## src/rtl/sa_share_ctrl.sv

```systemverilog
// sa_share_ctrl: round-robin front end that shares one multi-cycle arithmetic
// unit (start/done handshake) between NREQ requesters.
// Optional feature macro: SA_TIMEOUT_EN adds a WAIT watchdog that aborts a job
// after TIMEOUT cycles and returns {W{1'b1}} with err.
//
// state  | meaning
// -------+-----------------------------------------------------------
// IDLE   | no job; arbitrate from rr_ptr, latch winner operand
// ISSUE  | one-cycle unit_start pulse to the shared unit
// WAIT   | unit computing; finish on unit_done (or watchdog expiry)
// RESP   | one-cycle q_valid pulse to owner, advance rr_ptr
module sa_share_ctrl #(
  parameter int NREQ    = 4,
  parameter int W       = 8,
  parameter int TIMEOUT = 64
) (
  input  logic              clk,
  input  logic              reset,
  input  logic [NREQ-1:0]   req,
  input  logic [NREQ*W-1:0] a_in,
  output logic [NREQ-1:0]   gnt,
  output logic [W-1:0]      q_out,
  output logic [NREQ-1:0]   q_valid,
  output logic              err,
  output logic              busy,
  output logic [W-1:0]      unit_a,
  output logic              unit_start,
  input  logic              unit_done,
  input  logic [W-1:0]      unit_q
);

  localparam int PW = (NREQ > 1) ? $clog2(NREQ) : 1;

  if (NREQ < 2 || NREQ > 8 || TIMEOUT < 1) begin : g_bad_param
    $error("sa_share_ctrl: NREQ must be 2..8 and TIMEOUT at least 1");
  end

  typedef enum logic [1:0] {S_IDLE, S_ISSUE, S_WAIT, S_RESP} state_t;

  state_t        state, state_nxt;
  logic [PW-1:0] rr_ptr;
  logic [PW-1:0] owner;
  logic [PW-1:0] pick_idx;
  logic          pick_valid;

`ifdef SA_TIMEOUT_EN
  localparam int WDW = $clog2(TIMEOUT + 1);
  logic [WDW-1:0] watchdog;
  logic           err_r;
  logic           wd_expired;

  assign wd_expired = (watchdog == WDW'(TIMEOUT - 1));
  assign err        = (state == S_RESP) && err_r;
`else
  assign err = 1'b0;
`endif

  assign unit_start = (state == S_ISSUE);
  assign busy       = (state != S_IDLE);
  assign q_valid    = (state == S_RESP) ? gnt : '0;

  // First requesting index at or above rr_ptr, wrapping at NREQ.
  always_comb begin : pick_search
    int idx;
    pick_valid = 1'b0;
    pick_idx   = '0;
    idx        = 0;
    for (int k = 0; k < NREQ; k++) begin
      idx = int'(rr_ptr) + k;
      if (idx >= NREQ) idx = idx - NREQ;
      if (!pick_valid && req[idx]) begin
        pick_valid = 1'b1;
        pick_idx   = PW'(idx);
      end
    end
  end

  // Next-state decode; a unit_done in the expiry cycle takes priority.
  always_comb begin
    state_nxt = state;
    case (state)
      S_IDLE:  if (pick_valid) state_nxt = S_ISSUE;
      S_ISSUE: state_nxt = S_WAIT;
      S_WAIT: begin
        if (unit_done) state_nxt = S_RESP;
`ifdef SA_TIMEOUT_EN
        else if (wd_expired) state_nxt = S_RESP;
`endif
      end
      S_RESP:  state_nxt = S_IDLE;
      default: state_nxt = S_IDLE;
    endcase
  end

  // State register plus grant, operand, result and pointer bookkeeping.
  always_ff @(posedge clk) begin
    if (reset) begin
      state  <= S_IDLE;
      rr_ptr <= '0;
      owner  <= '0;
      gnt    <= '0;
      q_out  <= '0;
      unit_a <= '0;
`ifdef SA_TIMEOUT_EN
      watchdog <= '0;
      err_r    <= 1'b0;
`endif
    end else begin
      state <= state_nxt;
      case (state)
        S_IDLE: begin
          if (pick_valid) begin
            owner  <= pick_idx;
            gnt    <= NREQ'(1) << pick_idx;
            unit_a <= a_in[pick_idx*W +: W];
`ifdef SA_TIMEOUT_EN
            err_r  <= 1'b0;
`endif
          end
        end
        S_ISSUE: begin
`ifdef SA_TIMEOUT_EN
          watchdog <= '0;
`endif
        end
        S_WAIT: begin
          if (unit_done) q_out <= unit_q;
`ifdef SA_TIMEOUT_EN
          else if (wd_expired) begin
            q_out <= '1;
            err_r <= 1'b1;
          end else begin
            watchdog <= watchdog + WDW'(1);
          end
`endif
        end
        S_RESP: begin
          gnt    <= '0;
          rr_ptr <= (owner == PW'(NREQ - 1)) ? '0 : owner + PW'(1);
        end
        default: ;
      endcase
    end
  end

endmodule

```

## config.mk

```make
export PLATFORM = ihp-sg13g2
export DESIGN_NAME = sa_share_ctrl
export DESIGN_NICKNAME = d
export VERILOG_FILES = /design/src/rtl/sa_share_ctrl.sv
export SDC_FILE = /design/constraint.sdc
export NUM_CORES = 1
export LEC_CHECK = 0
export ABC_AREA = 0
export BUFFER_PORTS_ARGS = -buffer_cell sg13g2_buf_2
export CAP_MARGIN = 30
export CORE_MARGIN = 20
export CORE_UTILIZATION = 40
export DETAILED_ROUTE_END_ITERATION = 10
export GPL_TIMING_DRIVEN = 0
export PLACE_DENSITY = 0.69
export SLEW_MARGIN = 20
export SYNTH_ARGS = -nofsm -noshare
export SYNTH_HDL_FRONTEND = slang
export SYNTH_SLANG_ARGS = --single-unit
```

## constraint.sdc

```tcl
create_clock -name clk -period 2.6 [get_ports clk]
set_clock_uncertainty 0.15 [all_clocks]
set_input_delay 0.26 -clock clk [delete_from_list [all_inputs] [get_ports clk]]
set_output_delay 0.26 -clock clk [all_outputs]
set_load 0.02 [all_outputs]
```

==> out/summary.md, run 1 <==
The tools report the final number of setup-violating endpoints as 0. TritonCTS built the clock tree. The share of final-layout standard cells stronger than drive strength 1 works out to 29.9%. Across the run, the number of max-cap violations was 0. For the number of buffers added by the clock tree synthesis step, the log shows 5.

The die covers 15000 um^2. During tapcell insertion the tool placed 0 well taps. The worst path arrival time is 1820 ps, and the pin count of the biggest net entering global routing is 9.

Initial detailed-routing violation count: 75. The tools report the starting utilization of the core area as 41.9%. The cell family contributing the most delay on the critical path is buffers and inverters.

The cell area after layout was 3720 um^2. The remaining global-route overflow came out at 0. The static power due to leakage was 0.186 uW.

The min-delay analysis places its worst path in the category input port to register. After detailed routing, the total wire length is 6960 um. Of the total power, the share spent switching nets is 21.6%.

Fill cells in the final layout number 413. Among the stages of the critical path, the cell type that occurs most often is buf_1. The net switching component of the power was 203 uW; the number of max-fanout violations in the final report was 0. The tools report the total of hold buffers inserted after clock tree synthesis as 0.

In this run, the combinational gates consume 19.7% of the power. CTS placed an instance of buf_4 at the clock tree root. The flow ran to the end, and the final reports show no timing, DRC or antenna violations.

Timing would allow up to 523 MHz. Sequential elements use 46.6% of the synthesized area. The remaining number of nets flagged by the antenna check after routing is 0.

Global routing consumed, over all layers together, 6.44% of the routing resources. Detailed placement finished with a half-perimeter wire length of 5850 um. The tree built by TritonCTS fans out to 26 sinks. The share of the synthesized area in the top cell type was 46.6%; the average routed wire per standard cell was 23.7 um.

The critical path goes through nand2b_1 -> a21oi_2 -> buf_1 -> or3_1 -> buf_8 -> buf_1 -> buf_16 -> buf_1 -> nand2_1 -> a221oi_1. The maximum buffer depth of the clock tree is 2, and the final core utilization is 57.1%. Per report_power, the sequential group accounts for 63.1% of the total. The clock reaches the later pin of the worst-skew pair after 200 ps. After clock tree synthesis, the clock-pin slew on the worst setup and hold paths is 50 ps. Tracing the worst setup path back leads to its startpoint at rr_ptr[1].

At the worst endpoint, the required time is 2500 ps. The overall die height works out to 123 um. The startpoint kind of the worst setup timing path was a register. The slew at the pin closest to its max-slew limit was 215 ps; the number of rows created at floorplan was 21. Average size of a mapped cell: 15.2 um^2. The area used by sequential logic in the layout came out at 1270 um^2. The final cycle utilization of the critical path is 73.6%, and the setup total negative slack is 0 ps. Synthesis produced 180 cells. The mapped netlist covers 2730 um^2.

Summing all multi-input logic gate instances after layout gives 1200 um^2. After detailed routing, the number of vias per cell comes to 5.13. The first global-routing pass estimated 10600 um of wire. For this run, the slowest stage of the critical path takes 230 ps. The clock period could shrink to 1910 ps. The number of setup buffers added after CTS is 0. The routed layout has 1507 vias. Pin placement for this block handled 74 I/O pins. Synthesis instantiated 26 different standard cells from the library.

Dominant cell type by area after synthesis: dfrbpq_1. The number of hold-slack violations in the final timing report is 0. The run gives 3640 um^2 as the cell area after placement. The worst setup path is of the register to register kind. The horizontal die dimension works out to 123 um. For the number of global-route vias before repair, the log shows 1561.

Setup repair after global routing left no endpoint under its margin. Along the worst path, the maximum fanout reaches 8. The tools report the weighted congestion reported at the end of routability-driven placement as 0.509.

Detailed-route DRC error count: 0. The worst setup path is captured at a register. Gates resized during post-CTS repair numbered 0. Across all hold checks on the routed design, the worst slack comes to 80.1 ps. The tools report the number of pins exceeding their max-slew limit in the final report as 0.

The worst register-to-register path begins at rr_ptr[1]. The count of warnings emitted by yosys was 1; the part of the power in the clock network was 17.2%. CTS built an H-tree with a depth of 2.

0 antenna diodes ended up in the layout. At the end of the flow, the number of nets in the layout was 341. The largest individual stage delay along the critical path comes from the cell dfrbpq_1. The worst hold path begins at unit_q[3]. The worst relative slew slack is 91.4%.

The count of input and output buffers was 71; the power density over the cells was 252 nW/um^2. For the number of antenna violations at the first check in global routing, the log shows 0. The flip-flop and latch count after synthesis works out to 26.

For the number of iterations in the first detailed-routing pass, the log shows 4. The combined buffer and inverter count along the critical path was 5. Cell internal power was estimated by the tool at 736 uW. The tools report the standard cell core area as 6520 um^2.

The worst IR drop on VDD was 2.28 mV. By area the synthesized netlist is led by dfrbpq_1, a21oi_1, nand2_1, a221oi_1, o21ai_1. From synthesis to final layout, the design area changed by 36.2%.
cell type report:
type,count,area share (%)
clock buffer,5,1.95
inverter,12,1.76
tie,27,5.27
sequential,26,34.2
timing repair buffer,82,19.5
multi-input combinational,129,32.4
buffer,11,4.63
clock inverter,2,0.293
through the flow:
stage | cells | power (uW) | setup slack (ps)
finish | 294 | 939 | 687
detailed placement | 287 | 785 | 554
global route | 294 | 985 | 557
floorplan | 205 | 707 | 1320
global placement | 276 | 776 | 1110
CTS | 294 | 945 | 706
synthesized netlist by cell type (all sizes together):
cell    instances
a21oi          33
a221oi          9
and2            9
buf            11
dfrbpq         26
inv            12
nand2          35
nand2b          3
nand3           4
nor2            6
nor2b           4
nor3            3
nor4            8
o21ai          12
or3             1
or4             1
tiehi           1
tielo           1
xor2            1
kinds of logic after synthesis:
family | share of synthesized area (%)
AO/OA/AOI/OAI | 20.3
XOR/XNOR | 0.532
buffers and inverters | 8.70
flip-flops | 46.6
other | 0.532
AND/OR/NAND/NOR | 23.3
routing by layer:
| metal | track usage (%) | routed length, um |
|---|---|---|
| Metal3 | 8.71 | 2580 |
| Metal2 | 18.3 | 4330 |
| Metal5 | 0 | 0 |
| Metal4 | 0 | 45 |
worst reg2reg max path: stages, from the launching register on:
cell and delay (ps):
dfrbpq_1 230, nand2b_1 120, a21oi_2 100, buf_1 180, or3_1 160, buf_8 80, buf_1 190, buf_16 130
buf_1 170, nand2_1 100, a221oi_1 160
power groups by stage:
stage | clock, uW | sequential (uW) | combinational (uW)
after floorplan | 0 | 613 | 94.6
after global placement | 0 | 599 | 177
after detailed placement | 0 | 601 | 184
after CTS | 167 | 593 | 185
after global routing | 187 | 594 | 203
final | 162 | 593 | 185
flip-flops by register name, summed over array words and instances (netlist names):
register / flops
owner: 2
gnt: 4
rr_ptr: 2
unit_a: 8
q_out: 8
state: 2
placed cells by master (no fill, tap or decap):
cell and instances:
inv_1 14, nand2_2 1, and2_1 9, xor2_1 1, nor2b_2 1, buf_1 16, nor4_1 8, nor2_1 6
nand2b_1 3, nand2_1 34, buf_4 8, or4_1 1, tiehi 26, dfrbpq_1 26, a21oi_1 30, buf_2 71
nand3_1 4, tielo 1, nor2b_1 3, buf_8 2, o21ai_1 12, a221oi_1 9, buf_16 1, or3_1 1
nor3_1 2, a21oi_2 3, nor3_2 1
final timing paths:
check	to	slack, ps	cells after the start
setup / recovery	unit_a[2]	690	10
hold / removal	q_out[3]	80	3
setup reg to reg	unit_a[2]	690	10
hold reg to reg	q_out[0]	150	2
Power figures use the tool's default switching activity.
==> run 2: changes to the inputs <==
- PLACE_DENSITY: 0.69 -> 0.71
- clock period: 2.6 -> 1.61 ns (I/O delays scaled with it)
==> run 2 against run 1 <==
Compared with the run above:
- core utilization up 5.1 points
- cell count grew 6.1%
- clock power is 59% higher
- sequential power up 62%
- critical path type unchanged
==> out/summary.md, run 2 (synthesized netlist as in run 1, its figures left out) <==
The run finished with clean final reports. STA puts the critical path data arrival time at 1400 ps. The gate family responsible for the most delay along the worst path is buffers and inverters. In this run the most critical hold path is launched from a_in[15]. The largest registers in the layout are q_out x8, unit_a x8, gnt x4. The remaining number of nets flagged by the antenna check after routing is 0, and the clock transition at the register clock pins on the worst setup and hold paths after CTS is 50 ps. The critical path contains buffers and inverters numbering 6 combined. The largest single stage delay on the critical path is 210 ps. Summed over all layers, the routed wires come to 7110 um.

At the end of the flow, the number of nets in the layout was 359. Count of input and output buffers: 71. The clock reaches the later pin of the worst-skew pair after 190 ps. The number of iterations in the first detailed-routing pass was 4; the weighted congestion reported at the end of routability-driven placement was 0.546. The number of global-route vias before repair was 1619; the number of rows created at floorplan was 21. For this design the static power due to leakage is 0.177 uW.

The average routed wire per standard cell came out at 22.8 um. The tools report the standard cell core area as 6520 um^2. For this run, the top clock speed supported by timing is 667 MHz.

Counting cells, the worst reg-to-reg path comes to 10. Across the VDD grid, the largest voltage drop is 3.22 mV. Setup repair after global routing left no endpoint under its margin. The total routed wire length on the Metal2 layer is 4200 um, and the number of vias after detailed routing is 1654. The power density over the cells came out at 383 nW/um^2.

The launching point of the worst reg2reg path was rr_ptr[1]. For the final number of setup-violating endpoints, the log shows 0. Biggest fanout along the worst timing path: 8.

The average via count per standard cell was 5.30; the overall die height was 123 um. The total half-perimeter wirelength after legalization and detailed placement came out at 5650 um. TritonCTS built the clock tree.

At the worst endpoint, the required time is 1510 ps. The post-route netlist has 31.1% of its cells at a drive strength greater than 1. Signed area change from the synthesized netlist to the final layout: 48.4%. The number of antenna diodes in the final layout is 0. In this run the number of H-tree levels came out at 2.

For this run the aggregate overflow at the end of global routing stands at 0. The tools report the power after layout as 1550 uW. The critical path start-end classification was register to register.

The number of tap cells inserted is 0. The type of the most critical hold path was input port to register. Leaving out fill and tap cells, the most frequent cells in the layout are buf_2, nand2_1, a21oi_1. The most numerous cell on the critical path is buf_4. Counting instances, the worst hold path has a depth of 3. Leaving out fill and tap cells, the most frequent cell in the layout is buf_2. The number of hold-slack violations in the final timing report is 0. The worst hold path terminates at unit_a[7].

Once the floorplan was initialized, standard cells occupied 41.9% of the core. The area of the die was 15000 um^2. For the number of buffers added by the clock tree synthesis step, the log shows 5. The worst register-to-register path has a setup slack of 110 ps.

The worst hold slack after final layout was 23.1 ps; the wire length of the first global-routing pass was 11000 um. The slowest library cell on the worst path was dfrbpq_2. The worst relative slew slack was 91.7%. The worst setup path is launched from a register. The tools report the detailed-route DRC error count as 0. The run gives 9 as the pin count of the biggest net entering global routing. The root buffer selected by CTS was buf_4.

Subtracting the final worst setup slack from the clock period gives 1500 ps. For the top-level port count, the log shows 74. The final cycle utilization of the critical path was 93.1%.

In this run, the number of DRC markers left after iteration 0 of detailed routing was 74. The clock passes through at most 2 buffers. Across the run, the number of max-cap violations was 0. The number of antenna violations at the first check in global routing is 0, and the count of placed standard cells in the final layout, fillers left out is 312.

The critical path goes through nor2b_1 -> buf_4 -> buf_2 -> or3_1 -> buf_8 -> buf_4 -> buf_16 -> buf_4 -> nand2_1 -> a221oi_1. The routed design uses 206 um of Metal4 wire. Worst reg2reg path endpoint: unit_a[1]. After detailed routing, the Metal3 layer carries 2710 um of wire. The clock drives 26 sinks.

The total placed cells including tap cells is 287, and the number of max-fanout violations in the final report is 0. The horizontal die dimension is 123 um, and the overall global routing resource usage is 6.64%. For the number of pins exceeding their max-slew limit in the final report, the log shows 0.

The worst setup path is captured at a register. The slew at the pin closest to its max-slew limit works out to 208 ps.
## run 2: timing repair
item | 4_1_cts | 5_1_grt
pin swaps | 0 | 3
hold buffers | 15 | 1
setup buffers | 0 | 2
gates resized for setup | 10 | 5
setup endpoints to repair | 10 | 9
hold endpoints to repair | 15 | 1
cloned | 0 | 0
## run 2: area by class of cell
| class | count | area (um^2) |
|---|---|---|
| Fill cell | 365 | 2460 |
| Sequential cell | 26 | 1280 |
| Multi-Input combinational cell | 129 | 1210 |
| Timing Repair Buffer | 100 | 1050 |
| Tie cell | 27 | 196 |
| Buffer | 11 | 172 |
| Clock buffer | 5 | 72.6 |
| Inverter | 12 | 65.3 |
| Clock inverter | 2 | 10.9 |
## run 2: metrics by stage
| stage | cell area (um^2) | setup slack, ps | TNS (ps) | utilization (%) |
|---|---|---|---|---|
| floorplan | 2910 | 413 | 0 | - |
| global placement | 3560 | 228 | 0 | 54.6 |
| detailed placement | 3640 | -377 | -3040 | 55.8 |
| CTS | 3990 | 22.8 | 0 | 61.3 |
| global route | 4050 | 1.90 | 0 | 62.2 |
| finish | 4050 | 112 | 0 | 62.2 |
## run 2: where the power goes
part | switching (uW) | internal (uW) | total (uW)
Clock | 139 | 119 | 258
Combinational | 171 | 166 | 337
Sequential | 22.4 | 937 | 959
## run 2: worst min-delay path: cells and delay by family
kind / cells / cell delay [ps]
AO/OA/AOI/OAI: 2 / 110
buffers and inverters: 1 / 60
## run 2: how the worst max path moves through the flow
stage	startpoint	to	slack (ps)	depth (start not counted)
after floorplan	rr_ptr[1]	unit_a[0]	410	7
after global placement	req[3]	unit_a[2]	230	8
after detailed placement	req[2]	unit_a[2]	-380	12
after CTS	rr_ptr[1]	unit_a[0]	20	10
after global routing	rr_ptr[1]	unit_a[2]	2	10
final	rr_ptr[1]	unit_a[1]	110	10
## run 2: per-layer routing
metal / share of wire, % / GRT usage, %
Metal4: 2.9 / 0
Metal2: 59 / 19.3
Metal5: 0 / 0
Metal3: 38 / 8.71
